### src/rtl/riscv_pkg.sv
// Shared core constants and the IMEM loader state encoding.
// IMEM_LOADER_CSUM_EN adds the trailing checksum state to the loader.
package riscv_pkg;

  localparam int unsigned XLEN       = 32;
  localparam int unsigned IMEM_DEPTH = 64;

  typedef enum logic [2:0] {
    StIdle,
    StLen,
    StData,
`ifdef IMEM_LOADER_CSUM_EN
    StCsum,
`endif
    StFlush,
    StDone,
    StErr
  } loader_state_e;

endpackage

### src/rtl/imem_loader_byte_to_word.sv
// Assembles little-endian bytes into 32-bit words; word_valid_o pulses
// combinationally on the cycle the fourth byte of a word is offered.
module imem_loader_byte_to_word (
  input  logic        clk_i,
  input  logic        rst_i,
  input  logic        clear_i,
  input  logic        byte_valid_i,
  input  logic [7:0]  byte_i,
  output logic        word_valid_o,
  output logic [31:0] word_o
);

  logic [1:0]  cnt_q, cnt_d;
  logic [23:0] shift_q, shift_d;

  always_comb begin
    cnt_d   = cnt_q;
    shift_d = shift_q;
    if (clear_i) begin
      cnt_d   = '0;
      shift_d = '0;
    end else if (byte_valid_i) begin
      cnt_d = cnt_q + 2'd1;
      unique case (cnt_q)
        2'd0:    shift_d[7:0]   = byte_i;
        2'd1:    shift_d[15:8]  = byte_i;
        2'd2:    shift_d[23:16] = byte_i;
        default: shift_d        = '0;
      endcase
    end
  end

  assign word_valid_o = byte_valid_i && !clear_i && (cnt_q == 2'd3);
  assign word_o       = {byte_i, shift_q};

  always_ff @(posedge clk_i) begin
    if (rst_i) begin
      cnt_q   <= '0;
      shift_q <= '0;
    end else begin
      cnt_q   <= cnt_d;
      shift_q <= shift_d;
    end
  end

endmodule

### src/rtl/imem_loader.sv
// Streams a length-prefixed little-endian program image into IMEM, holding the CPU
// in reset until done. Define IMEM_LOADER_CSUM_EN to require a trailing checksum byte.
module imem_loader
  import riscv_pkg::*;
#(
  parameter logic [XLEN-1:0] BASE_ADDR = 32'h0000_0000,
  parameter int unsigned     DEPTH     = IMEM_DEPTH
) (
  input  logic            clk,
  input  logic            reset,
  input  logic            start,
  input  logic [7:0]      in_data,
  input  logic            in_valid,
  output logic            in_ready,
  output logic            wr_en,
  output logic [XLEN-1:0] wr_addr,
  output logic [XLEN-1:0] wr_data,
  output logic            cpu_reset,
  output logic            busy,
  output logic            done,
  output logic            error,
  output logic [15:0]     words_loaded
);

  localparam logic [31:0] DepthW = DEPTH;

`ifdef IMEM_LOADER_CSUM_EN
  localparam loader_state_e StAfterData = StCsum;
`else
  localparam loader_state_e StAfterData = StFlush;
`endif

  loader_state_e   state_q, state_d;
  logic            len_hi_q, len_hi_d;
  logic [15:0]     count_q, count_d;
  logic [15:0]     idx_q, idx_d;
  logic            wr_en_q, wr_en_d;
  logic [XLEN-1:0] wr_addr_q, wr_addr_d;
  logic [XLEN-1:0] wr_data_q, wr_data_d;
`ifdef IMEM_LOADER_CSUM_EN
  logic [7:0]      csum_q, csum_d;
`endif

  logic        start_load;
  logic        data_byte;
  logic        word_valid;
  logic [31:0] word;
  logic [15:0] len_word;

  // start is honoured only outside an active load.
  assign start_load = start && (state_q == StIdle || state_q == StDone || state_q == StErr);
  assign data_byte  = in_valid && (state_q == StData);
  assign len_word   = {in_data, count_q[7:0]};

  imem_loader_byte_to_word u_b2w (
    .clk_i        (clk),
    .rst_i        (reset),
    .clear_i      (start_load),
    .byte_valid_i (data_byte),
    .byte_i       (in_data),
    .word_valid_o (word_valid),
    .word_o       (word)
  );

  always_comb begin
    state_d   = state_q;
    len_hi_d  = len_hi_q;
    count_d   = count_q;
    idx_d     = idx_q;
    wr_en_d   = 1'b0;
    wr_addr_d = wr_addr_q;
    wr_data_d = wr_data_q;
`ifdef IMEM_LOADER_CSUM_EN
    csum_d    = csum_q;
`endif
    unique case (state_q)
      StIdle, StDone, StErr: begin
        if (start) begin
          state_d  = StLen;
          len_hi_d = 1'b0;
          count_d  = '0;
          idx_d    = '0;
`ifdef IMEM_LOADER_CSUM_EN
          csum_d   = '0;
`endif
        end
      end
      StLen: begin
        if (in_valid) begin
          if (!len_hi_q) begin
            count_d[7:0] = in_data;
            len_hi_d     = 1'b1;
          end else begin
            count_d  = len_word;
            len_hi_d = 1'b0;
            if (len_word == 16'd0) begin
              state_d = StAfterData;
            end else if ({16'h0, len_word} > DepthW) begin
              state_d = StErr;
            end else begin
              state_d = StData;
            end
          end
        end
      end
      StData: begin
        if (in_valid) begin
`ifdef IMEM_LOADER_CSUM_EN
          csum_d = csum_q + in_data;
`endif
          if (word_valid) begin
            wr_en_d   = 1'b1;
            wr_data_d = word;
            wr_addr_d = BASE_ADDR + {14'h0, idx_q, 2'b00};
            idx_d     = idx_q + 16'd1;
            if (idx_d == count_q) begin
              state_d = StAfterData;
            end
          end
        end
      end
`ifdef IMEM_LOADER_CSUM_EN
      StCsum: begin
        if (in_valid) begin
          state_d = (in_data == csum_q) ? StFlush : StErr;
        end
      end
`endif
      StFlush: state_d = StDone;
      default: state_d = StIdle;
    endcase
  end

  always_comb begin
    in_ready  = 1'b0;
    busy      = 1'b0;
    done      = 1'b0;
    error     = 1'b0;
    cpu_reset = 1'b1;
    unique case (state_q)
      StLen, StData: begin
        in_ready = 1'b1;
        busy     = 1'b1;
      end
`ifdef IMEM_LOADER_CSUM_EN
      StCsum: begin
        in_ready = 1'b1;
        busy     = 1'b1;
      end
`endif
      StFlush: busy = 1'b1;
      StDone: begin
        done      = 1'b1;
        cpu_reset = 1'b0;
      end
      StErr:   error = 1'b1;
      default: ;
    endcase
  end

  assign wr_en        = wr_en_q;
  assign wr_addr      = wr_addr_q;
  assign wr_data      = wr_data_q;
  assign words_loaded = idx_q;

  always_ff @(posedge clk) begin
    if (reset) begin
      state_q   <= StIdle;
      len_hi_q  <= 1'b0;
      count_q   <= '0;
      idx_q     <= '0;
      wr_en_q   <= 1'b0;
      wr_addr_q <= BASE_ADDR;
      wr_data_q <= '0;
`ifdef IMEM_LOADER_CSUM_EN
      csum_q    <= '0;
`endif
    end else begin
      state_q   <= state_d;
      len_hi_q  <= len_hi_d;
      count_q   <= count_d;
      idx_q     <= idx_d;
      wr_en_q   <= wr_en_d;
      wr_addr_q <= wr_addr_d;
      wr_data_q <= wr_data_d;
`ifdef IMEM_LOADER_CSUM_EN
      csum_q    <= csum_d;
`endif
    end
  end

endmodule
### config.mk
export PLATFORM = ihp-sg13g2
export DESIGN_NAME = imem_loader
export DESIGN_NICKNAME = d
export VERILOG_FILES = /design/src/rtl/riscv_pkg.sv /design/src/rtl/imem_loader_byte_to_word.sv /design/src/rtl/imem_loader.sv
export SDC_FILE = /design/constraint.sdc
export NUM_CORES = 1
export LEC_CHECK = 0
export CORE_ASPECT_RATIO = 1.2
export CORE_MARGIN = 25
export CORE_UTILIZATION = 40
export DETAILED_ROUTE_END_ITERATION = 7
export DONT_BUFFER_PORTS = 1
export SLEW_MARGIN = 20
export SYNTH_ARGS = -nofsm -noshare
export SYNTH_HDL_FRONTEND = slang
export SYNTH_HIERARCHICAL = 1
export SYNTH_SLANG_ARGS = --single-unit
### constraint.sdc
create_clock -name clk -period 3.5 [get_ports clk]
set_clock_uncertainty 0.1 [all_clocks]
set_input_delay 0.35 -clock clk [delete_from_list [all_inputs] [get_ports clk]]
set_output_delay 0.35 -clock clk [all_outputs]
set_load 0.01 [all_outputs]
==> results of run 1 <==
## logic make-up after synthesis
logic type             share of synthesized area, %
other                                         0.202
XOR/XNOR                                       1.75
flip-flops                                     50.5
AND/OR/NAND/NOR                                23.8
multiplexers                                  0.337
buffers and inverters                          8.39
AO/OA/AOI/OAI                                  15.0
## sequential cells by signal, indices dropped and copies added, names as in the netlist
register / count
wr_addr: 16
u_b2w/shift_q: 24
len_hi_q: 1
words_loaded: 16
u_b2w/cnt_q: 2
state_q: 3
wr_en: 1
count_q: 16
wr_data: 32
## final timing paths
kind,start,to,cells after the start
max,state_q[1],wr_data[27],11
min,reset,wr_data[17],1
max reg2reg,state_q[1],wr_data[27],11
min reg2reg,u_b2w/shift_q[20],wr_data[20],2
## stage by stage
stage	setup slack (ps)	util, %	total power, mW	hold WS (ps)	area [sq um]
2_1_floorplan	1720	-	1.89	170	11700
3_3_place_gp	1150	42.1	1.90	181	11200
3_5_place_dp	931	42.1	1.90	190	11200
4_1_cts	925	45.0	2.95	16.0	11900
5_1_grt	668	45.0	3.01	7.17	11900
6_report	944	45.0	2.93	4.11	11900
## layer usage
metal / vias up / global-route usage, %
Metal4: 2 / 0
Metal3: 88 / 9.66
Metal5: - / 0
Metal2: 2172 / 17.2
Metal1: 2519 / -
## power breakdown
group	internal (mW)	switching, mW
Combinational	0.0469	0.0938
Sequential	1.74	0.0101
Clock	0.685	0.354
## layout by cell type (no fill, tap or decap)
| cell | instances |
|---|---|
| a21o_1 | 5 |
| a21oi_1 | 116 |
| a21oi_2 | 1 |
| a221oi_1 | 2 |
| a22oi_1 | 14 |
| and2_1 | 5 |
| and3_1 | 3 |
| and4_1 | 2 |
| buf_1 | 44 |
| buf_16 | 16 |
| buf_8 | 1 |
| dfrbpq_1 | 111 |
| dlygate4sd3_1 | 1 |
| inv_1 | 17 |
| mux2_1 | 2 |
| nand2_1 | 145 |
| nand2_2 | 3 |
| nand2b_1 | 18 |
| nand3_1 | 37 |
| nand3b_1 | 3 |
| nand4_1 | 11 |
| nor2_1 | 29 |
| nor2_2 | 2 |
| nor2b_1 | 13 |
| nor2b_2 | 4 |
| nor3_1 | 14 |
| nor3_2 | 1 |
| nor4_1 | 5 |
| o21ai_1 | 34 |
| or2_1 | 5 |
| or3_1 | 4 |
| or4_1 | 1 |
| tiehi | 111 |
| tielo | 16 |
| xnor2_1 | 10 |
| xor2_1 | 3 |
## cell usage after synthesis (all sizes together)
library cell	instances	area [sq um]
nand3b	3	38.1
nor4	5	54.4
and2	5	45.4
or4	1	14.5
and4	2	29.0
or3	4	50.8
o21ai	34	308
a22oi	14	152
nand3	37	336
nor3	15	143
and3	3	38.1
nand4	11	120
xnor2	10	145
mux2	2	36.3
or2	5	45.4
nand2	148	1090
a21o	5	63.5
nor2	31	232
a21oi	117	1070
a221oi	2	29.0
buf	82	816
nand2b	18	163
nor2b	17	169
xor2	3	43.5
tielo	1	7.26
dfrbpq	111	5440
inv	16	87.1
tiehi	2	14.5
## layout make-up
type                       instances  area, sq um  area share [%]
multi-input combinational        492         4410            36.9
sequential                       111         5440            45.5
inverter                          16         87.1           0.729
clock inverter                     1         5.44          0.0456
tie                              127          922            7.72
clock buffer                      17          749            6.27
timing repair buffer              45          336            2.81
==> run_results.csv, run 1 <==
group,metric,value,unit
clocking,root_buffer,"buf_8",
power_and_ir_drop,ir_drop,9870,uV
placed_design,gp_congestion,0.510,
die,rows,47,
timing,slew_headroom,79.5,%
global_routing,grt_pass1_wl,33500,um
min_path,min-delay-path-class,"input port to register",
clocking,cts_max_level,4,
placed_design,dpl.cell_count,790,
setup_path,critPathRequiredTime,3570,ps
layout,nets,822,
synth,syn_inst,704,
route,wl_per_cell,27.0,um
route,wl_metal2,12200,um
layout,n_antenna_cell,0,
die,taps,0,
setup_path,r2r_slack,940,ps
timing,worst_pin_slew,514,ps
layout,drive_gt1_share,3.46,%
clocking,clock-sinks,111,
run_status,violations,"max-fanout violations",
global_routing,gr-usage-all-layers,6.50,%
clocking,cts_resized,0,
die,core,26500,sq um
run_status,status,"finished, violations left",
synth,synth.avg_cell_area,15.3,sq um
setup_path,cp_data_arrival_time,2630,ps
die,initial_core_util,40.6,%
route,route.metal4.wl,378,um
global_routing,grt_pass1_vias,4772,
setup_path,crit_chain,"nand2b_1, nor3_1, nand2_2, nor3_1, nand2_1, nor3_1, buf_1, buf_1, buf_1, nand2_1, a21oi_1",
timing,finalCriticalPeriod,2560,ps
clocking,clock_path_buffers,2,
timing,hold_viol,0,
synth,ys_seq_area_share,50.5,%
setup_path,cpMaxStageDelayCell,"nor3_1",
timing,drv_fanout,1,
clocking,cts_buffers,17,
timing,rsz0062_at_grt,"no",
setup_path,crit_buf_inv,3,
synth,ys_seq_elements,111,
timing,setup_violations,0,
route,firstDrtPassIters,6,
setup_path,worstSetupEndpointType,"register",
global_routing,grt_max_degree,88,
clocking,hold_buffers,0,
layout,nFillCells,1650,
route,routed_wl,21900,um
die,ioPinCount,98,
die,die-area,45900,sq um
layout,instances_no_fill,809,
route,top_layer,"Metal5",
route,drt_iter0_drc,379,
placed_design,numPortBuffers,0,
power_and_ir_drop,power_density,245,nW/um^2
synth,yosysWarnings,4,
setup_path,cp_max_fo,8,
job,cap_violations,0,
route,vias,4781,
timing,finalCritPeriodShare,73.0,%
route,drc,0,
timing,tns,0,ps
die,die_x,200,um
route,wl_metal3,9260,um
setup_path,cp-start-kind,"register",
setup_path,setup.worst_path.class,"register to register",
clocking,clock_latency,300,ps
route,vias_per_cell,5.91,
global_routing,antenna_found_initial,0,
setup_path,cp_top_family,"simple AND/OR/NAND/NOR gates",
clocking,cts_tree,"done",
global_routing,grt_overflow,0,
clocking,clk_pin_slew_worst_paths,30,ps
timing,timing.fmax,0.391,GHz
placed_design,place_hpwl,17100,um
die,die_y,230,um
power_and_ir_drop,leakagePower,945,nW
setup_path,cpPeakStageDelay,440,ps
layout,area_growth,10.9,%
route,drtAntennaViolNets,0,
timing,slew_viol_final,0,
synth,syn_area,10800,sq um
clocking,cts_setup_buffers,0,
synth,synth.distinct_cells,36,
Power figures use the tool's default switching activity.
==> inputs of run 2 (changes only) <==
==> constraint.sdc (replaced) <==
create_clock -name clk -period 2.1 [get_ports clk]
set_clock_uncertainty 0.1 [all_clocks]
set_input_delay 0.21 -clock clk [delete_from_list [all_inputs] [get_ports clk]]
set_output_delay 0.21 -clock clk [all_outputs]
set_load 0.01 [all_outputs]
==> run_results.csv, run 2 (synthesis gave the netlist of run 1 again) <==
group,metric,value,unit
clocking,clk_pin_slew_worst_paths,30,ps
layout,final_common_cell,"nand2_1",
setup_path,cp_data_arrival_time,1990,ps
power_and_ir_drop,p_total,4.93,mW
timing,slew_headroom,86.5,%
clocking,cts_max_level,4,
setup_path,r2r_end,"count_q[8]",
layout,area_growth,14.4,%
route,wl_per_cell,27.9,um
layout,drive_gt1_share,3.91,%
timing,slew_viol_final,0,
route,vias_per_cell,5.92,
layout,nFillCells,1593,
route,routed_wl,23600,um
min_path,min-delay-path-class,"input port to register",
global_routing,antenna_found_initial,0,
die,initial_core_util,40.6,%
die,taps,0,
layout,fin_util,46.5,%
placed_design,numPortBuffers,0,
power_and_ir_drop,swShare,16.2,%
setup_path,cp_max_fo,8,
power_and_ir_drop,power_frac_seq,59.1,%
power_and_ir_drop,power_density,400,nW/um^2
timing,tns,0,ps
clocking,root_buffer,"buf_8",
setup_path,ff2ff_path_depth,10,
timing,hold_ws,24.7,ps
setup_path,worstSetupEndpointType,"register",
timing,setup_violations,0,
clocking,clock_path_buffers,2,
layout,nets,858,
timing,drv_fanout,1,
setup_path,cp-start-kind,"register",
min_path,hp-start,"in_data[7]",
setup_path,cp-startpoint,"state_q[1]",
global_routing,gr-usage-all-layers,6.80,%
clocking,cts_tree,"done",
power_and_ir_drop,p_int,4.13,mW
timing,worst_pin_slew,338,ps
power_and_ir_drop,leakagePower,933,nW
route,vias,5000,
power_and_ir_drop,p_sw,0.796,mW
min_path,min_path_cells,3,
setup_path,r2r_slack,190,ps
setup_path,setup.worst_path.class,"register to register",
layout,final_cell_mix,"145 x nand2_1, 116 x a21oi_1, 111 x dfrbpq_1, 111 x tiehi, 66 x buf_1",
placed_design,place_hpwl,17200,um
layout,register_area,5440,sq um
route,drc,0,
die,die-area,45900,sq um
global_routing,grt_max_degree,85,
run_status,status,"finished, violations left",
min_path,holdPathEnd,"u_b2w/shift_q[23]",
die,die_y,230,um
setup_path,critPathRequiredTime,2180,ps
layout,multiInputGateArea,4420,sq um
run_status,violations,"max-fanout violations",
layout,largest_register_ffs,32,
power_and_ir_drop,ir_drop,9890,uV
layout,n_antenna_cell,0,
clocking,clock-sinks,111,
timing,finalCritPeriodShare,91.1,%
setup_path,r2r-start,"state_q[1]",
placed_design,gp_congestion,0.509,
global_routing,grt_pass1_wl,34900,um
route,drtAntennaViolNets,0,
die,rows,47,
die,ioPinCount,98,
die,core,26500,sq um
job,cap_violations,0,
route,firstDrtPassIters,6,
clocking,clock_latency,300,ps
timing,hold_viol,0,
global_routing,grt_overflow,0,
timing,rsz0062_at_grt,"no",
die,die_x,200,um
timing,finalCriticalPeriod,1910,ps
power_and_ir_drop,p_clk_share,35.3,%
route,drt_iter0_drc,250,
timing,timing.fmax,0.523,GHz
global_routing,grt_pass1_vias,4980,
power_and_ir_drop,combPwrFrac,5.6,%
clocking,cts_buffers,17,
==> run 2: cell count changes in the layout (fill, tap and decap cells not counted) <==
cell and delta:
dlygate4sd3_1 +10, buf_2 +3, buf_1 +22, buf_8 +1
nor3_2 +1, nor3_1 -1
==> run 2: repair_timing <==
item | CTS | global route
setup endpoints to repair | 0 | 28
hold endpoints to repair | 92 | 1
setup buffers | 0 | 0
resized for setup | 0 | 1
hold buffers | 10 | 1
==> run 2: routing by layer <==
metal / track usage [%] / up-vias / routed length (um)
Metal2: 17.3 / 2268 / 12400
Metal5: 0 / - / 0
Metal1: - / 2603 / -
Metal4: 0 / 0 / 786
Metal3: 10.6 / 129 / 10400
==> run 2: cell type report <==
cell class                 count  area share (%)
tie                          127            7.48
multi-input combinational    492            35.8
sequential                   111            44.1
inverter                      16           0.707
clock buffer                  17            6.08
timing repair buffer          81            5.76
clock inverter                 1          0.0442
==> run 2: stage by stage <==
step	setup slack, ps	cells	instance area, sq um
final	187	845	12300
after global routing	6.00	845	12300
after CTS	114	831	12200
after detailed placement	185	803	11300
after global placement	274	803	11300
after floorplan	343	828	11700
==> run 2: how the worst max path moves through the flow <==
stage,to,slack [ps],cells after the start
after floorplan,state_q[0],340,14
after global placement,state_q[0],270,7
after detailed placement,count_q[8],180,10
after CTS,wr_data[28],110,9
after global routing,words_loaded[7],6,11
final,count_q[8],190,10
==> run 2: power by group through the flow <==
stage | logic, mW | registers, mW | clock network (mW)
2_1_floorplan | 0.212 | 2.93 | 0
3_3_place_gp | 0.227 | 2.94 | 0
3_5_place_dp | 0.227 | 2.94 | 0
4_1_cts | 0.262 | 2.91 | 1.77
5_1_grt | 0.310 | 2.91 | 1.84
6_report | 0.275 | 2.91 | 1.74
==> run 2: critical path, stage by stage, from the launching register on <==
cell and delay, ps:
dfrbpq_1 250, nand2b_1 160, nor3_2 150, nand2_2 80, nor3_1 140, nand2_1 110
a22oi_1 220, and3_1 190, buf_1 180, nand3_1 120, a21oi_1 80
==> inputs of run 3 (changes only) <==
--- a/config.mk
+++ b/config.mk
@@ -10,6 +10,7 @@
 export CORE_UTILIZATION = 40
 export DETAILED_ROUTE_END_ITERATION = 7
 export DONT_BUFFER_PORTS = 1
+export PLACE_DENSITY = 0.69
 export SLEW_MARGIN = 20
 export SYNTH_ARGS = -nofsm -noshare
 export SYNTH_HDL_FRONTEND = slang
==> run_results.csv, run 3 (synthesis gave the netlist of run 1 again) <==
group,metric,value,unit
run_status,status,"finished, violations left",
run_status,violations,"max-fanout violations",
job,cap_violations,0,
layout,largest_register_ffs,32,
setup_path,crit_buf_inv,3,
global_routing,grt_pass1_vias,4792,
timing,worst_pin_slew,371,ps
clocking,clock_path_buffers,2,
layout,final_area,12300,sq um
layout,area_growth,14.1,%
power_and_ir_drop,ir_drop,8140,uV
timing,setup_violations,0,
route,drc,0,
power_and_ir_drop,leakagePower,932,nW
global_routing,grt.busiest_layer,"Metal2",
clocking,cts_max_level,4,
timing,rsz0062_at_grt,"no",
timing,timing.fmax,0.532,GHz
timing,tns,0,ps
placed_design,dpl-instance-area,11200,sq um
global_routing,antenna_found_initial,0,
global_routing,metal2_usage,17.6,%
layout,final_common_cell,"nand2_1",
route,drtAntennaViolNets,0,
die,die_x,200,um
route,firstDrtPassIters,5,
die,initial_core_util,40.6,%
global_routing,grt.metal3_usage,10.3,%
setup_path,worstSetupEndpointType,"register",
setup_path,setup.worst_path.class,"register to register",
global_routing,use_metal4,0,%
route,vias,4950,
route,wl_per_cell,27.8,um
timing,hold_viol,0,
clocking,clock-sinks,111,
global_routing,grt_overflow,0,
die,taps,0,
setup_path,crit_chain,"nand2b_1, nor3_1, nand2_2, nor3_1, nand2_1, nor3_1, buf_2, buf_2, buf_1, nand2_1, a21oi_1",
power_and_ir_drop,power_density,401,nW/um^2
setup_path,crit_top_cell,"nor3_1",
timing,finalCriticalPeriod,1880,ps
global_routing,grt_pass1_wl,34400,um
timing,finalCritPeriodShare,89.5,%
die,ioPinCount,98,
setup_path,cpMaxStageDelayCell,"dfrbpq_1",
setup_path,r2r_slack,220,ps
layout,final_cell_mix,"145 x nand2_1, 116 x a21oi_1, 111 x dfrbpq_1, 111 x tiehi, 62 x buf_1",
min_path,min-delay-path-class,"input port to register",
clocking,clk_pin_slew_worst_paths,30,ps
die,die-area,45900,sq um
global_routing,grt_max_degree,85,
die,die_y,230,um
route,vias_per_cell,5.88,
global_routing,gr-usage-all-layers,6.79,%
setup_path,critPathRequiredTime,2170,ps
die,core,26500,sq um
placed_design,place_hpwl,17000,um
layout,drive_gt1_share,3.80,%
setup_path,cpPeakStageDelay,220,ps
setup_path,cp_max_fo,8,
die,rows,47,
placed_design,gp_congestion,0.508,
clocking,cts_buffers,17,
layout,n_antenna_cell,0,
clocking,root_buffer,"buf_8",
setup_path,cp-start-kind,"register",
timing,drv_fanout,1,
clocking,cts_tree,"done",
timing,slew_headroom,85.2,%
layout,nFillCells,1609,
setup_path,cp_top_family,"simple AND/OR/NAND/NOR gates",
clocking,clock_latency,310,ps
setup_path,cp_data_arrival_time,1950,ps
route,drt_iter0_drc,364,
placed_design,numPortBuffers,0,
timing,slew_viol_final,0,
route,routed_wl,23400,um
layout,nets,855,
[run 3: cell types whose count changed in the layout (fill, tap and decap cells not counted)]
cell	delta
buf_1	-4
buf_2	+1
buf_8	-1
dlygate4sd3_1	+1
nor3_1	+1
nor3_2	-1
[run 3: worst min-delay path, stage by stage]
cell	delay [ps]
nor2b_1	70
nand2_1	40
a21oi_1	60
[run 3: area by class of cell]
type | count | area, sq um | area share, %
clock buffers | 17 | 749 | 6.10
clock inverters | 1 | 5.44 | 0.0443
inverters | 16 | 87.1 | 0.708
multi-input cells | 492 | 4410 | 35.9
flip-flops and latches | 111 | 5440 | 44.2
tie cells | 127 | 922 | 7.50
repair buffers | 78 | 682 | 5.55
[run 3: worst paths after layout]
path / endpoint / cells after the start / start
setup / recovery: wr_data[29] / 11 / state_q[0]
hold / removal: u_b2w/shift_q[17] / 3 / in_data[1]
setup reg to reg: wr_data[29] / 11 / state_q[0]
hold reg to reg: u_b2w/shift_q[12] / 2 / u_b2w/shift_q[12]
[run 3: timing repair]
item	in CTS	in global routing
hold buffers	11	1
setup endpoints to repair	0	1
gates resized for setup	0	1
hold endpoints to repair	92	1
setup buffers	0	0
[run 3: per-stage QoR]
step	utilization, %	hold WS [ps]	setup WS, ps	cells	total power, mW
2_1_floorplan	-	170	343	828	3.14
3_3_place_gp	42.4	181	285	798	3.16
3_5_place_dp	42.4	188	233	798	3.16
4_1_cts	45.9	1.59	134	827	4.96
5_1_grt	46.4	3.04	5.99	842	5.07
6_report	46.4	21.1	220	842	4.93
[run 3: metal layers]
layer   vias to the layer above  wire length (um)
Metal1                     2590                 -
Metal2                     2231             12600
Metal3                      129             10100
Metal4                        0               649
Metal5                        -                 0
[run 3: report_power, final]
group / switching [mW] / internal (mW) / total (mW)
sequential: 0.0162 / 2.89 / 2.91
clock: 0.597 / 1.14 / 1.74
combinational: 0.184 / 0.0941 / 0.278
total: 0.798 / 4.13 / 4.93
